**config.mk**
```make
export PLATFORM = asap7
export DESIGN_NAME = fetch_32
export DESIGN_NICKNAME = d
export VERILOG_FILES = /design/src/rtl/fetch_32.sv
export SDC_FILE = /design/constraint.sdc
export NUM_CORES = 1
export LEC_CHECK = 0
export BUFFER_PORTS_ARGS = -buffer_cell BUFx2_ASAP7_75t_R
export CAP_MARGIN = 30
export CORE_MARGIN = 1.2
export CORE_UTILIZATION = 40
export CORNER = TC
export DETAILED_ROUTE_END_ITERATION = 12
export GPL_ROUTABILITY_DRIVEN = 0
export GPL_TIMING_DRIVEN = 1
export PLACE_DENSITY = 0.66
export SLEW_MARGIN = 40
export SYNTH_ARGS = -nofsm -noshare
export SYNTH_HDL_FRONTEND = slang
export SYNTH_SLANG_ARGS = --single-unit
export TNS_END_PERCENT = 10
```
**constraint.sdc**
```tcl
# times in ps, capacitances in fF
create_clock -name i_clk -period 920 [get_ports i_clk]
set_clock_uncertainty 10 [all_clocks]
set_input_delay 230 -clock i_clk [delete_from_list [all_inputs] [get_ports i_clk]]
set_output_delay 230 -clock i_clk [all_outputs]
set_load 1 [all_outputs]
```
**src/rtl/fetch_32.sv**
```systemverilog
// fetch_32: instruction fetch stage; PC, single-outstanding imem requests, and a FIFO toward decode.
// Optional feature macro FETCH_BYPASS_EN: a response that finds the FIFO empty is shown to decode in its arrival cycle.
module fetch_32 #(
  parameter int unsigned          REG_WIDTH  = 32,
  parameter logic [REG_WIDTH-1:0] RESET_PC   = '0,
  parameter int unsigned          FIFO_DEPTH = 2
) (
  input  logic                 i_clk,
  input  logic                 i_rst,
  output logic                 o_imem_valid,
  output logic [REG_WIDTH-1:0] o_imem_addr,
  input  logic                 i_imem_ready,
  input  logic                 i_imem_rvalid,
  input  logic [REG_WIDTH-1:0] i_imem_rdata,
  output logic                 o_valid,
  output logic [REG_WIDTH-1:0] o_instruction,
  output logic [REG_WIDTH-1:0] o_pc,
  input  logic                 i_stall,
  input  logic                 i_redirect,
  input  logic [REG_WIDTH-1:0] i_redirect_pc
);
  // state | meaning
  // IDLE  | no request; waiting for FIFO space
  // REQ   | request driven at the fetch PC
  // WAIT  | request accepted, response will be kept
  // DROP  | request accepted before a flush, response will be discarded
  typedef enum logic [1:0] {IDLE = 2'd0, REQ = 2'd1, WAIT = 2'd2, DROP = 2'd3} state_t;

  localparam int unsigned          PTR_W   = $clog2(FIFO_DEPTH);
  localparam int unsigned          CNT_W   = PTR_W + 1;
  localparam logic [CNT_W-1:0]     DEPTH_C = CNT_W'(FIFO_DEPTH);
  localparam logic [REG_WIDTH-1:0] PC_STEP = REG_WIDTH'(4);

  state_t               state_q;
  logic                 imem_valid_q;
  logic [REG_WIDTH-1:0] pc_q;
  logic [REG_WIDTH-1:0] req_pc_q;

  logic [REG_WIDTH-1:0] fifo_instr_q [FIFO_DEPTH];
  logic [REG_WIDTH-1:0] fifo_pc_q    [FIFO_DEPTH];
  logic [PTR_W-1:0]     wr_ptr_q;
  logic [PTR_W-1:0]     rd_ptr_q;
  logic [CNT_W-1:0]     count_q;
  logic [CNT_W-1:0]     count_d;

  logic                 accept;
  logic                 resp;
  logic                 fifo_empty;
  logic                 flush;
  logic                 bypass;
  logic                 push;
  logic                 pop;
  logic                 hold_outstanding;
  logic [REG_WIDTH-1:0] redirect_pc;

  always_comb begin
    accept      = imem_valid_q && i_imem_ready;
    resp        = (state_q == WAIT) && i_imem_rvalid;
    fifo_empty  = (count_q == '0);
    flush       = i_rst || i_redirect;
    redirect_pc = i_redirect_pc & ~REG_WIDTH'(3);
    // A flush must still absorb a response that is owed for an already-accepted request
    hold_outstanding = accept ||
                       (((state_q == WAIT) || (state_q == DROP)) && !i_imem_rvalid);
`ifdef FETCH_BYPASS_EN
    bypass = resp && fifo_empty && !flush;
`else
    bypass = 1'b0;
`endif
    pop     = !flush && !fifo_empty && !i_stall;
    push    = !flush && resp && !(bypass && !i_stall);
    count_d = count_q + CNT_W'(push) - CNT_W'(pop);

    o_valid       = 1'b0;
    o_instruction = '0;
    o_pc          = '0;
    if (!i_rst) begin
      if (!fifo_empty) begin
        o_valid       = 1'b1;
        o_instruction = fifo_instr_q[rd_ptr_q];
        o_pc          = fifo_pc_q[rd_ptr_q];
      end else if (bypass) begin
        o_valid       = 1'b1;
        o_instruction = i_imem_rdata;
        o_pc          = req_pc_q;
      end
    end
  end

  always_ff @(posedge i_clk) begin
    if (flush) begin
      pc_q <= i_rst ? RESET_PC : redirect_pc;
      if (hold_outstanding) begin
        state_q      <= DROP;
        imem_valid_q <= 1'b0;
      end else if (i_rst) begin
        state_q      <= IDLE;
        imem_valid_q <= 1'b0;
      end else begin
        state_q      <= REQ;
        imem_valid_q <= 1'b1;
      end
    end else begin
      case (state_q)
        IDLE: begin
          if (count_q < DEPTH_C) begin
            state_q      <= REQ;
            imem_valid_q <= 1'b1;
          end
        end
        REQ: begin
          if (accept) begin
            req_pc_q     <= pc_q;
            pc_q         <= pc_q + PC_STEP;
            state_q      <= WAIT;
            imem_valid_q <= 1'b0;
          end
        end
        WAIT: begin
          if (i_imem_rvalid) begin
            if (count_d < DEPTH_C) begin
              state_q      <= REQ;
              imem_valid_q <= 1'b1;
            end else begin
              state_q      <= IDLE;
              imem_valid_q <= 1'b0;
            end
          end
        end
        DROP: begin
          if (i_imem_rvalid) begin
            state_q      <= REQ;
            imem_valid_q <= 1'b1;
          end
        end
        default: begin
          state_q      <= IDLE;
          imem_valid_q <= 1'b0;
        end
      endcase
    end
  end

  always_ff @(posedge i_clk) begin
    if (flush) begin
      wr_ptr_q <= '0;
      rd_ptr_q <= '0;
      count_q  <= '0;
    end else begin
      if (push) begin
        fifo_instr_q[wr_ptr_q] <= i_imem_rdata;
        fifo_pc_q[wr_ptr_q]    <= req_pc_q;
        wr_ptr_q               <= wr_ptr_q + PTR_W'(1);
      end
      if (pop) begin
        rd_ptr_q <= rd_ptr_q + PTR_W'(1);
      end
      count_q <= count_d;
    end
  end

  assign o_imem_valid = imem_valid_q;
  assign o_imem_addr  = pc_q;

endmodule

```
# [Yosys cells after proc, flatten, opt, wreduce, memory -nomap -nowiden]
# Memory sizes are Yosys's and may differ from the RTL's. A register that Yosys moved wholly into a read port is not among the register bits.
# Index checks and enable logic that the tools add are counted.
[op_classes] n_addsub=5 mul=0 div_mod_pow=0 magnitude_cmp=2 eq_ne=7 n_shift=0 n_mux=35 n_bitwise=1 n_reduce_logical=20
[ops] operator="$mux W32" count=8
[ops] operator="$add A32 B3 Y32 const B" count=1
[ops] operator="$mux W1" count=19
[ops] operator="$mux W2" count=6
[ops] operator="$ne A3 B3 Y1 const B" count=4
[ops] operator="$pmux W2 S4" count=1
[ops] operator="$logic_and A1 B1 Y1" count=6
[ops] operator="$eq A2 B2 Y1 const B" count=2
[ops] operator="$logic_not A1 Y1" count=4
[ops] operator="$logic_not A2 Y1" count=2
[ops] operator="$lt A2 B2 Y1 const B" count=2
[ops] operator="$pmux W1 S4" count=1
[ops] operator="$reduce_and A4 Y1" count=1
[ops] operator="$reduce_bool A2 Y1" count=2
[ops] operator="$logic_or A1 B1 Y1" count=3
[ops] operator="$reduce_and A3 Y1" count=1
[ops] operator="$add A1 B1 Y1 const B" count=2
[ops] operator="$add A2 B1 Y2" count=1
[ops] operator="$eq A2 B1 Y1 const B" count=1
[ops] operator="$reduce_and A2 Y1" count=1
[ops] operator="$sub A2 B1 Y2" count=1
[ops] operator="$not A1 Y1" count=1
[word_totals] register_bits=71 latchBits=0 mem_bits_rw=128 rom_bits=0 inputBits=70 out_inout_bits=98 wordCells=79 n_memories=2
[memory_table] name="fifo_instr_q" words=2 width=32 rd=1 rd_clocked_by_memory_dff=1 write_ports=1 line_no="39" rtl="logic [REG_WIDTH-1:0] fifo_instr_q [FIFO_DEPTH];"
[memory_table] name="fifo_pc_q" words=2 width=32 rd=1 rd_clocked_by_memory_dff=1 write_ports=1 line_no="40" rtl="logic [REG_WIDTH-1:0] fifo_pc_q [FIFO_DEPTH];"

# [Depth between registers and ports, before layout]
# Gate-level depths: netlist (run 1).
[depth] word_depth=10 depth_mapped=8 ltp_nobuf=5

# [Worst setup path after synthesis (run 1)]
# No wires, ideal clock.
[synth_path] path_type="input port to output port" from="input i_rst" to="output o_pc[22]" t_arrival_ps=374.2 t_required_ps=680.0 setup_slack_ps=305.8 cell_stages=5 path_buffers=2 cell_sequence="BUFx2 INVx1 OA21x2 BUFx2 OA211x2"
[synth_via] elab_chain_cells=1
[synth_lines] item="start: declaration" line_no="9" rtl="input logic i_rst,"
[synth_lines] item="$mux W32" line_no="77" rtl="if (!i_rst) begin"
[synth_lines] item="end: declaration" line_no="17" rtl="output logic [REG_WIDTH-1:0] o_pc,"
# Every way passes these cells.

# [Worst setup path after layout (run 1)]
[layout_path] from="input i_rst" to="output o_instruction[0]"
[layout_via] elab_chain_cells=1
[layout_lines] item="$mux W32" line_no="77"
[layout_lines] item="end: declaration" line_no="16" rtl="output logic [REG_WIDTH-1:0] o_instruction,"
# Every way passes these cells.

==> run metrics, run 1 <==
status completed; Worst path max stage delay 44 ps; Nets 1,208; xor and xnor area share after synthesis 1.24%; leading area contributor after synthesis DFFHQNx1; GRT overflow 0; commonest non-fill, non-tap cell in the layout DFFHQNx1; CP endpoint kind output pin; most frequent cells in the layout 191 x DFFHQNx1, 161 x BUFx2, 139 x NAND2x1; clock sink count 192; critical path cell sequence BUFx2 > INVx1 > BUFx3 > OA21x2 > BUFx12 > OA211x2 > BUFx2; I/O pins 168; first-pass GRT wire length 4190 µm; Yosys reg bits 192; Max-Cap Viols 0; DP HPWL 1930 µm; DRT Wirelength 2730 µm; port bufs 161; Compound-Gate Fraction of Synth Area 25.4%; wire per inst 2.13 µm; area of the core 319 µm²; share of layout cells above drive strength 1 39.4%; largest net degree at the start of global routing 61; Least-Margin Pin Slew 156 ps; sequential element share of the synthesized area 43.3%; Hold-fix buffers, CTS 0; slew margin rel. 51.1%; maximum fanout along the worst path 26; Initial Utilization 40.5%; die boundary width 20.4 µm; YS warnings 1; htree depth 4; GRT Total Usage 7.93%; number of global-route vias before repair 8,213; Adder-Cell Fraction of Synth Area 0%; Syn Area/Cell 0.128 µm²; Pleak 148 nW; post-synthesis simple-gate area fraction 22.2%; Crit-path slowest cell BUFx12; # diodes 0; cts repair resizes 0; CP dominant cell by count BUFx2; top cells by area, synth DFFHQNx1 43%, NAND2x1 9.4%, OA211x2 6.3%, AO21x1 6.0%, OA21x2 5.6%; antenna-violating nets left 0; maximum root-to-sink buffer count 2; setup_tns 0 ps; Die Y 20.4 µm; Clock Latency Late Sink 88 ps; HP Class reg2reg; Crit Path Class in2out; R2R cell count 5; hold path cells 1; CTS clk-pin slew, worst paths 18 ps; row count 66; Power Density 4980 nW/µm²; maximum VDD drop 1.41 mV; Via density 7.09; DRT Pass-1 Iters 4; largest family of logic cells by synthesized area compound AO/OA/AOI/OAI gates; unique cell type count in the Yosys netlist 34; Hold Fails Final Rpt 0; total CTS buffers 17; Tcrit/Tclk final 77.3%; Area Overhead vs Synth 15.2%; Slew Limit Fails 0; fin crit period 711 ps; Die ar. 415 µm²; RSZ-0062 raised after global routing false; initial DRC count 200; CTS Root Cell BUFx4; share of the synthesized area in the top cell type 43.3%; final std cells w/o fill 1,282; Startpoint Class input port; DP Cell Count 1,249; Max Freq 1410 MHz; CP arrival 471 ps; Post-route DRC 0; via count 9,092; Mapped Area 129 µm²; Syn Inst Count 1,009; post-CTS setup buffers 0; Final setup viols 0; data required time of the worst path 680 ps; CTS tree built
-- logic make-up after synthesis --
family	Yosys count
buffers and inverters	181
other	1
xor gates and xnor gates	10
AOI/OAI and AO/OA	305
DFF	192
and+or+nand+nor	320
-- layer usage --
layer / global-route usage, % / routed length, µm / part of all wire [%]
M3: 15.3 / 1270 / 46
M4: 2.96 / 258 / 9.5
M6: 0 / 0 / 0
M7: 0 / 0 / 0
M2: 18.3 / 1100 / 40
M5: 2.17 / 100 / 3.7
-- path summary, 6_finish.rpt --
check             slack [ps]          endpoint              from
setup / recovery         209  o_instruction[0]             i_rst
hold / removal            44  fifo_pc_q[0][26]  fifo_pc_q[0][26]
setup reg to reg         531   o_imem_addr[31]    o_imem_addr[3]
hold reg to reg           44  fifo_pc_q[0][26]  fifo_pc_q[0][26]
-- synthesized netlist by cell type --
library cell  number
XNOR2x2            9
TIELOx1            1
BUFx2             70
AOI22x1            7
AO33x2             1
OAI22x1            1
AOI21x1           38
DFFHQNx1         192
AND4x1             2
BUFx3              4
AO22x1             3
OR3x1             20
AO32x1             6
OA22x2             1
OA21x2            71
AO221x1            3
OAI21x1            9
NOR3x1             3
AO21x1            89
OR4x1             17
AND5x1             1
NAND2x1          139
OR2x2              7
AND2x2            76
OA31x2             2
OA211x2           70
AOI211x1           2
OR5x1              5
AO222x2            2
AND3x1             8
NAND3x1            1
INVx1            107
XOR2x2             1
NOR2x1            41
-- sequential cells by signal, summed over array words and instances, names as in the netlist, named ones only --
signal        cells
fifo_instr_q     64
fifo_pc_q        60
o_imem_addr      30
req_pc_q         30
count_q           2
state_q           2
o_imem_valid      1
rd_ptr_q          1
wr_ptr_q          1
-- where the power goes --
group | switching, W | total (W) | internal [W]
logic | 0.0000509 | 0.000136 | 0.0000848
clock network | 0.000103 | 0.000203 | 0.0000997
registers | 0.0000534 | 0.000403 | 0.000350
total | 0.000207 | 0.000742 | 0.000534
-- worst max-delay path: cells and delay by family --
kind	cells	cell delay [ps]
AOI/OAI and AO/OA	2	84
buffers and inverters	5	147
-- layout make-up --
type	count	area [µm²]
repair buffers	181	15.1
clock buffers	20	4.04
well taps	132	3.85
flip-flops and latches	192	56.0
multi-input cells	635	63.1
fillers	1652	171
inverters	107	4.68
tie cells	4	0.175
clock inverters	11	1.95
-- per-stage QoR --
step	power, W	utilization, %	setup WS [ps]	area, µm²	hold WS [ps]
3_3_place_gp	0.000547	44.0	163	141	44.5
2_1_floorplan	0.000527	-	306	129	43.0
5_1_grt	0.000763	46.6	199	149	46.0
6_report	0.000742	46.6	209	149	44.2
3_5_place_dp	0.000549	44.5	208	142	44.9
4_1_cts	0.000746	46.4	208	148	44.8
Power figures use the tool's default switching activity.
==> inputs of run 2 (changes only) <==
PLACE_DENSITY = 0.68   (was 0.66)
clock period = 635 ps   (was 920 ps; I/O delays follow)
==> run 2 against run 1 <==
Effect of this change: total power grew 47%; count of clock-buffer cells in the layout grew 3; via count shrank 1.2%; flip-flop and latch count is the same; combinational power grew 44%; sequential power grew 45%; clock power grew 52%; wire length grew 1.1%; cell area shrank 1.2%.
==> run metrics, run 2 (same netlist as run 1, synthesis figures left out) <==
clock sink count 192; CTS clk-pin slew, worst paths 20 ps; Post-route DRC 0; share of layout cells above drive strength 1 39.2%; RSZ-0062 raised after global routing false; CTS tree built; Power Density 7410 nW/µm²; number of global-route vias before repair 8,271; Critical R2R Capture o_imem_addr[31]; CP endpoint kind output pin; hold path cells 1; Final setup viols 0; first-pass GRT wire length 4250 µm; CTS Root Cell BUFx4; Tcrit/Tclk final 88.1%; post-CTS setup buffers 0; Nets 1,203; HP Class reg2reg; maximum root-to-sink buffer count 2; R2R cell count 5; GRT overflow 0; initial DRC count 221; Die Y 20.4 µm; slew margin rel. 52.1%; port bufs 161; area of the core 319 µm²; Die ar. 415 µm²; Top reg by flops fifo_instr_q; antenna-violating nets left 0; Initial Utilization 40.5%; wire per inst 2.16 µm; max reg flops 64; Max-Cap Viols 0; setup_tns 0 ps; largest net degree at the start of global routing 58; Hold-fix buffers, CTS 0; worst r2r src o_imem_addr[3]; Least-Margin Pin Slew 153 ps; status completed; hold path start fifo_pc_q[0][28]; pre-CTS WS 84.4 ps; htree depth 4; Slew Limit Fails 0; maximum fanout along the worst path 52; fill count 1,669; total power 0.00109 W; data required time of the worst path 466 ps; Clock Latency Late Sink 88 ps; reg2reg setup slack 247 ps; DRT Wirelength 2760 µm; maximum VDD drop 2.45 mV; cts repair resizes 0; Max Freq 1790 MHz; DRT Pass-1 Iters 4; DP HPWL 1920 µm; GRT Total Usage 8.07%; Startpoint Class input port; commonest non-fill, non-tap cell in the layout DFFHQNx1; Pleak 143 nW; # diodes 0; Final WS setup 75.4 ps; Hold Crit Endpoint fifo_pc_q[0][28]; via count 8,983; CP arrival 391 ps; Area Overhead vs Synth 13.8%; biggest regs fifo_instr_q: 64 flops, fifo_pc_q: 60 flops; Hold Fails Final Rpt 0; I/O pins 168; Crit Path Class in2out; fin crit period 560 ps; total CTS buffers 17; die boundary width 20.4 µm; Via density 7.03; most frequent cells in the layout 191 x DFFHQNx1, 162 x BUFx2, 139 x NAND2x1; row count 66
[run 2: layout make-up]
cell class	count	area, µm²	area share [%]
multi-input cells	635	63.1	42.9
flip-flops and latches	192	56.0	38.1
repair buffers	176	13.3	9.03
clock buffers	23	4.75	3.23
inverters	107	4.68	3.18
well taps	132	3.85	2.62
clock inverters	9	1.22	0.832
tie cells	4	0.175	0.119
[run 2: where the power goes]
group	total, W	internal [W]	switching [W]
registers	0.000586	0.000507	0.0000784
clock network	0.000308	0.000165	0.000143
logic	0.000196	0.000122	0.0000735
[run 2: worst max path at each step]
stage               startpoint  endpoint  slack [ps]
global route             i_rst  o_pc[24]          65
CTS                      i_rst  o_pc[24]          84
global placement         i_rst  o_pc[24]          84
floorplan                i_rst  o_pc[22]         163
detailed placement       i_rst  o_pc[24]          84
finish                   i_rst  o_pc[24]          75
[run 2: critical path, cell delays in order]
cell     delay, ps
BUFx2           36
INVx1           20
OA21x2          35
BUFx6f          36
OA211x2         58
BUFx2           22
[run 2: per-layer routing]
layer	share of wire, %	track usage [%]	wire length [µm]	vias to the layer above
M1	-	-	-	3606
M2	41	18.8	1120	4803
M3	46	15.4	1280	466
M4	9.3	2.67	257	108
M5	3.7	2.49	103	0
M6	0	0	0	0
M7	0	0	0	-
[run 2: per-stage QoR]
step           area [µm²]  instances  utilization (%)  hold WS (ps)
4_1_cts               147       1278             46.1          44.8
3_5_place_dp          141       1246             44.2          45.0
5_1_grt               147       1278             46.1          46.1
2_1_floorplan         129       1012                -          43.0
3_3_place_gp          141       1246             44.2          44.6
6_report              147       1278             46.1          44.4
==> inputs of run 3 (changes only) <==
ABC_AREA = 1   (was not set)
CORE_MARGIN = 1   (was 1.2)
PLACE_DENSITY = 0.67   (was 0.68)
SETUP_SLACK_MARGIN = 15.0   (was not set)
==> run 3 against run 2 <==
Effect of this change: clock power increased by 3%; sequential share of layout area decreased by 3.5 points; setup slack improved by 6.1 ps; critical path depth unchanged; largest power group unchanged; register-to-register slack improved by 29 ps; global-route usage decreased by 0.38 points; non-clock buffer count decreased by 3; largest cell class unchanged; via count increased by 7.4%; die area increased by 6.2%; sequential power increased by 3.9%.
==> run metrics, run 3 <==
dominant synthesized flop cell DFFHQNx1; Critical R2R Capture o_imem_addr[14]; Area Overhead vs Synth 12.1%; CP endpoint kind output pin; Crit Path Class reg2out; unique cell type count in the Yosys netlist 34; Max Freq 1810 MHz; Final setup viols 0; # diodes 0; M3 usage 14.3%; most numerous cell in the Yosys netlist INVx1; sequential element share of the synthesized area 38.8%; maximum root-to-sink buffer count 2; initial DRC count 164; Hold WS 48.6 ps; synth cell count leaders 199 x INVx1, 192 x DFFHQNx1, 190 x NOR2x1; GRT overflow 0; Mapped Area 144 µm²; Yosys reg bits 192; Startpoint Class flop; Power Density 7480 nW/µm²; HP Class reg2reg; GRT Total Usage 7.69%; clock sink count 192; CTS tree built; CP arrival 385 ps; ys async rst share 0%; CTS clk-pin slew, worst paths 18 ps; Clock Latency Late Sink 87 ps; Slew Limit Fails 0; Top reg by flops fifo_instr_q; Least-Margin Pin Slew 187 ps; via count 9,651; maximum fanout along the worst path 112; R2R cell count 7; setup_tns 0 ps; Initial Utilization 40.3%; number of global-route vias before repair 9,000; Hold-fix buffers, CTS 0; fin area 162 µm²; first-pass GRT wire length 4360 µm; hold path cells 1; Die ar. 441 µm²; maximum VDD drop 2.43 mV; YS warnings 1; Syn Area/Cell 0.116 µm²; worst r2r src state_q[1]; largest net degree at the start of global routing 113; slew margin rel. 41.5%; DP Cell Count 1,483; hold path start o_imem_addr[8]; Via density 6.37; Hold Fails Final Rpt 0; total CTS buffers 17; Die Y 21.0 µm; placed standard-cell area 156 µm²; Hold Crit Endpoint o_imem_addr[8]; wire per inst 1.81 µm; fill count 1,959; most frequent cells in the layout 199 x INVx1, 191 x DFFHQNx1, 190 x NOR2x1; htree depth 4; I/O pins 168; Max-Cap Viols 0; top cells by area, synth DFFHQNx1 39%, NOR2x1 12%, NAND2x1 10%, AO21x1 10%, INVx1 6.0%; status completed; Storage cell area 56.0 µm²; Nets 1,433; RSZ-0062 raised after global routing false; cts repair resizes 0; reg2reg setup slack 276 ps; share of the synthesized area in the top cell type 38.8%; gr busiest metal M2; leading area contributor after synthesis DFFHQNx1; biggest regs fifo_instr_q: 64 flops, fifo_pc_q: 60 flops; share of layout cells above drive strength 1 24.3%; post-CTS setup buffers 0; Post-route DRC 0; M2 Usage GRT 19.0%; Syn Inst Count 1,240; CTS Root Cell BUFx4; antenna-violating nets left 0; Pleak 148 nW; port bufs 161; DRT Wirelength 2740 µm; multi-input logic area 72.7 µm²; die boundary width 21.0 µm; fin crit period 553 ps; Tcrit/Tclk final 87.2%; row count 70; commonest non-fill, non-tap cell in the layout INVx1; area of the core 358 µm²; final std cells w/o fill 1,516; DP HPWL 1940 µm; DRT Pass-1 Iters 4; M4 global-route usage 2.41%; data required time of the worst path 466 ps; max reg flops 64
## run 3: cell count changes after synthesis, sizes merged, moves of 12 or more
cell | before | now
NAND2 | 139 | 174
OAI21 | 9 | 22
OR3 | 20 | 8
AND2 | 76 | 26
INV | 107 | 210
OR4 | 17 | 1
NOR2 | 41 | 197
AO21 | 89 | 169
OA211 | 70 | 2
## run 3: how the worst max path moves through the flow
| stage | start | to | slack, ps | depth (start not counted) |
|---|---|---|---|---|
| after global placement | i_rst | o_instruction[29] | 116 | 7 |
| final | flop | o_instruction[10] | 82 | 6 |
| after detailed placement | i_rst | o_instruction[21] | 115 | 7 |
| after floorplan | i_rst | o_pc[22] | 181 | 6 |
| after global routing | flop | o_pc[14] | 74 | 6 |
| after CTS | flop | o_pc[14] | 96 | 6 |
## run 3: critical path: stages, from the launching register on
cell	delay (ps)
DFFHQNx3	88
BUFx10	58
NOR2x1	28
AO21x1	29
NAND2x1	12
INVx1	12
BUFx2	21
## run 3: final cells by class
| type | count | share of cell area [%] |
|---|---|---|
| clock buffer | 29 | 3.50 |
| multi-input combinational | 765 | 44.9 |
| sequential | 192 | 34.6 |
| timing repair buffer | 173 | 8.44 |
| clock inverter | 3 | 0.171 |
| inverter | 210 | 5.80 |
| tie | 4 | 0.108 |
| tap | 140 | 2.52 |
## run 3: kinds of logic after synthesis
| kind of cell | Yosys count | synth area share, % |
|---|---|---|
| and+or+nand+nor | 438 | 27.8 |
| AOI/OAI and AO/OA | 326 | 22.4 |
| buffers and inverters | 282 | 10.9 |
| DFF | 192 | 38.8 |
| xor gates and xnor gates | 1 | 0.121 |
| other | 1 | 0.0303 |
## run 3: per-layer routing
metal,wire length [µm],up-vias
M6,1,0
M2,1190,5080
M7,0,-
M5,81,2
M1,-,4071
M4,244,85
M3,1220,413
## run 3: where the power goes
part	leakage, nW	switching, W	internal, W
sequential	43.0	0.0000776	0.000531
combinational	96.0	0.000127	0.000159
clock	8.71	0.000132	0.000185
total	148	0.000337	0.000875
## run 3: per-stage QoR
step	total power [W]	setup WS, ps	utilization [%]
after floorplan	0.000871	181	-
after global placement	0.000907	116	43.4
after detailed placement	0.000909	115	43.4
after CTS	0.00122	95.8	45.1
after global routing	0.00125	73.6	45.2
final	0.00121	81.5	45.2
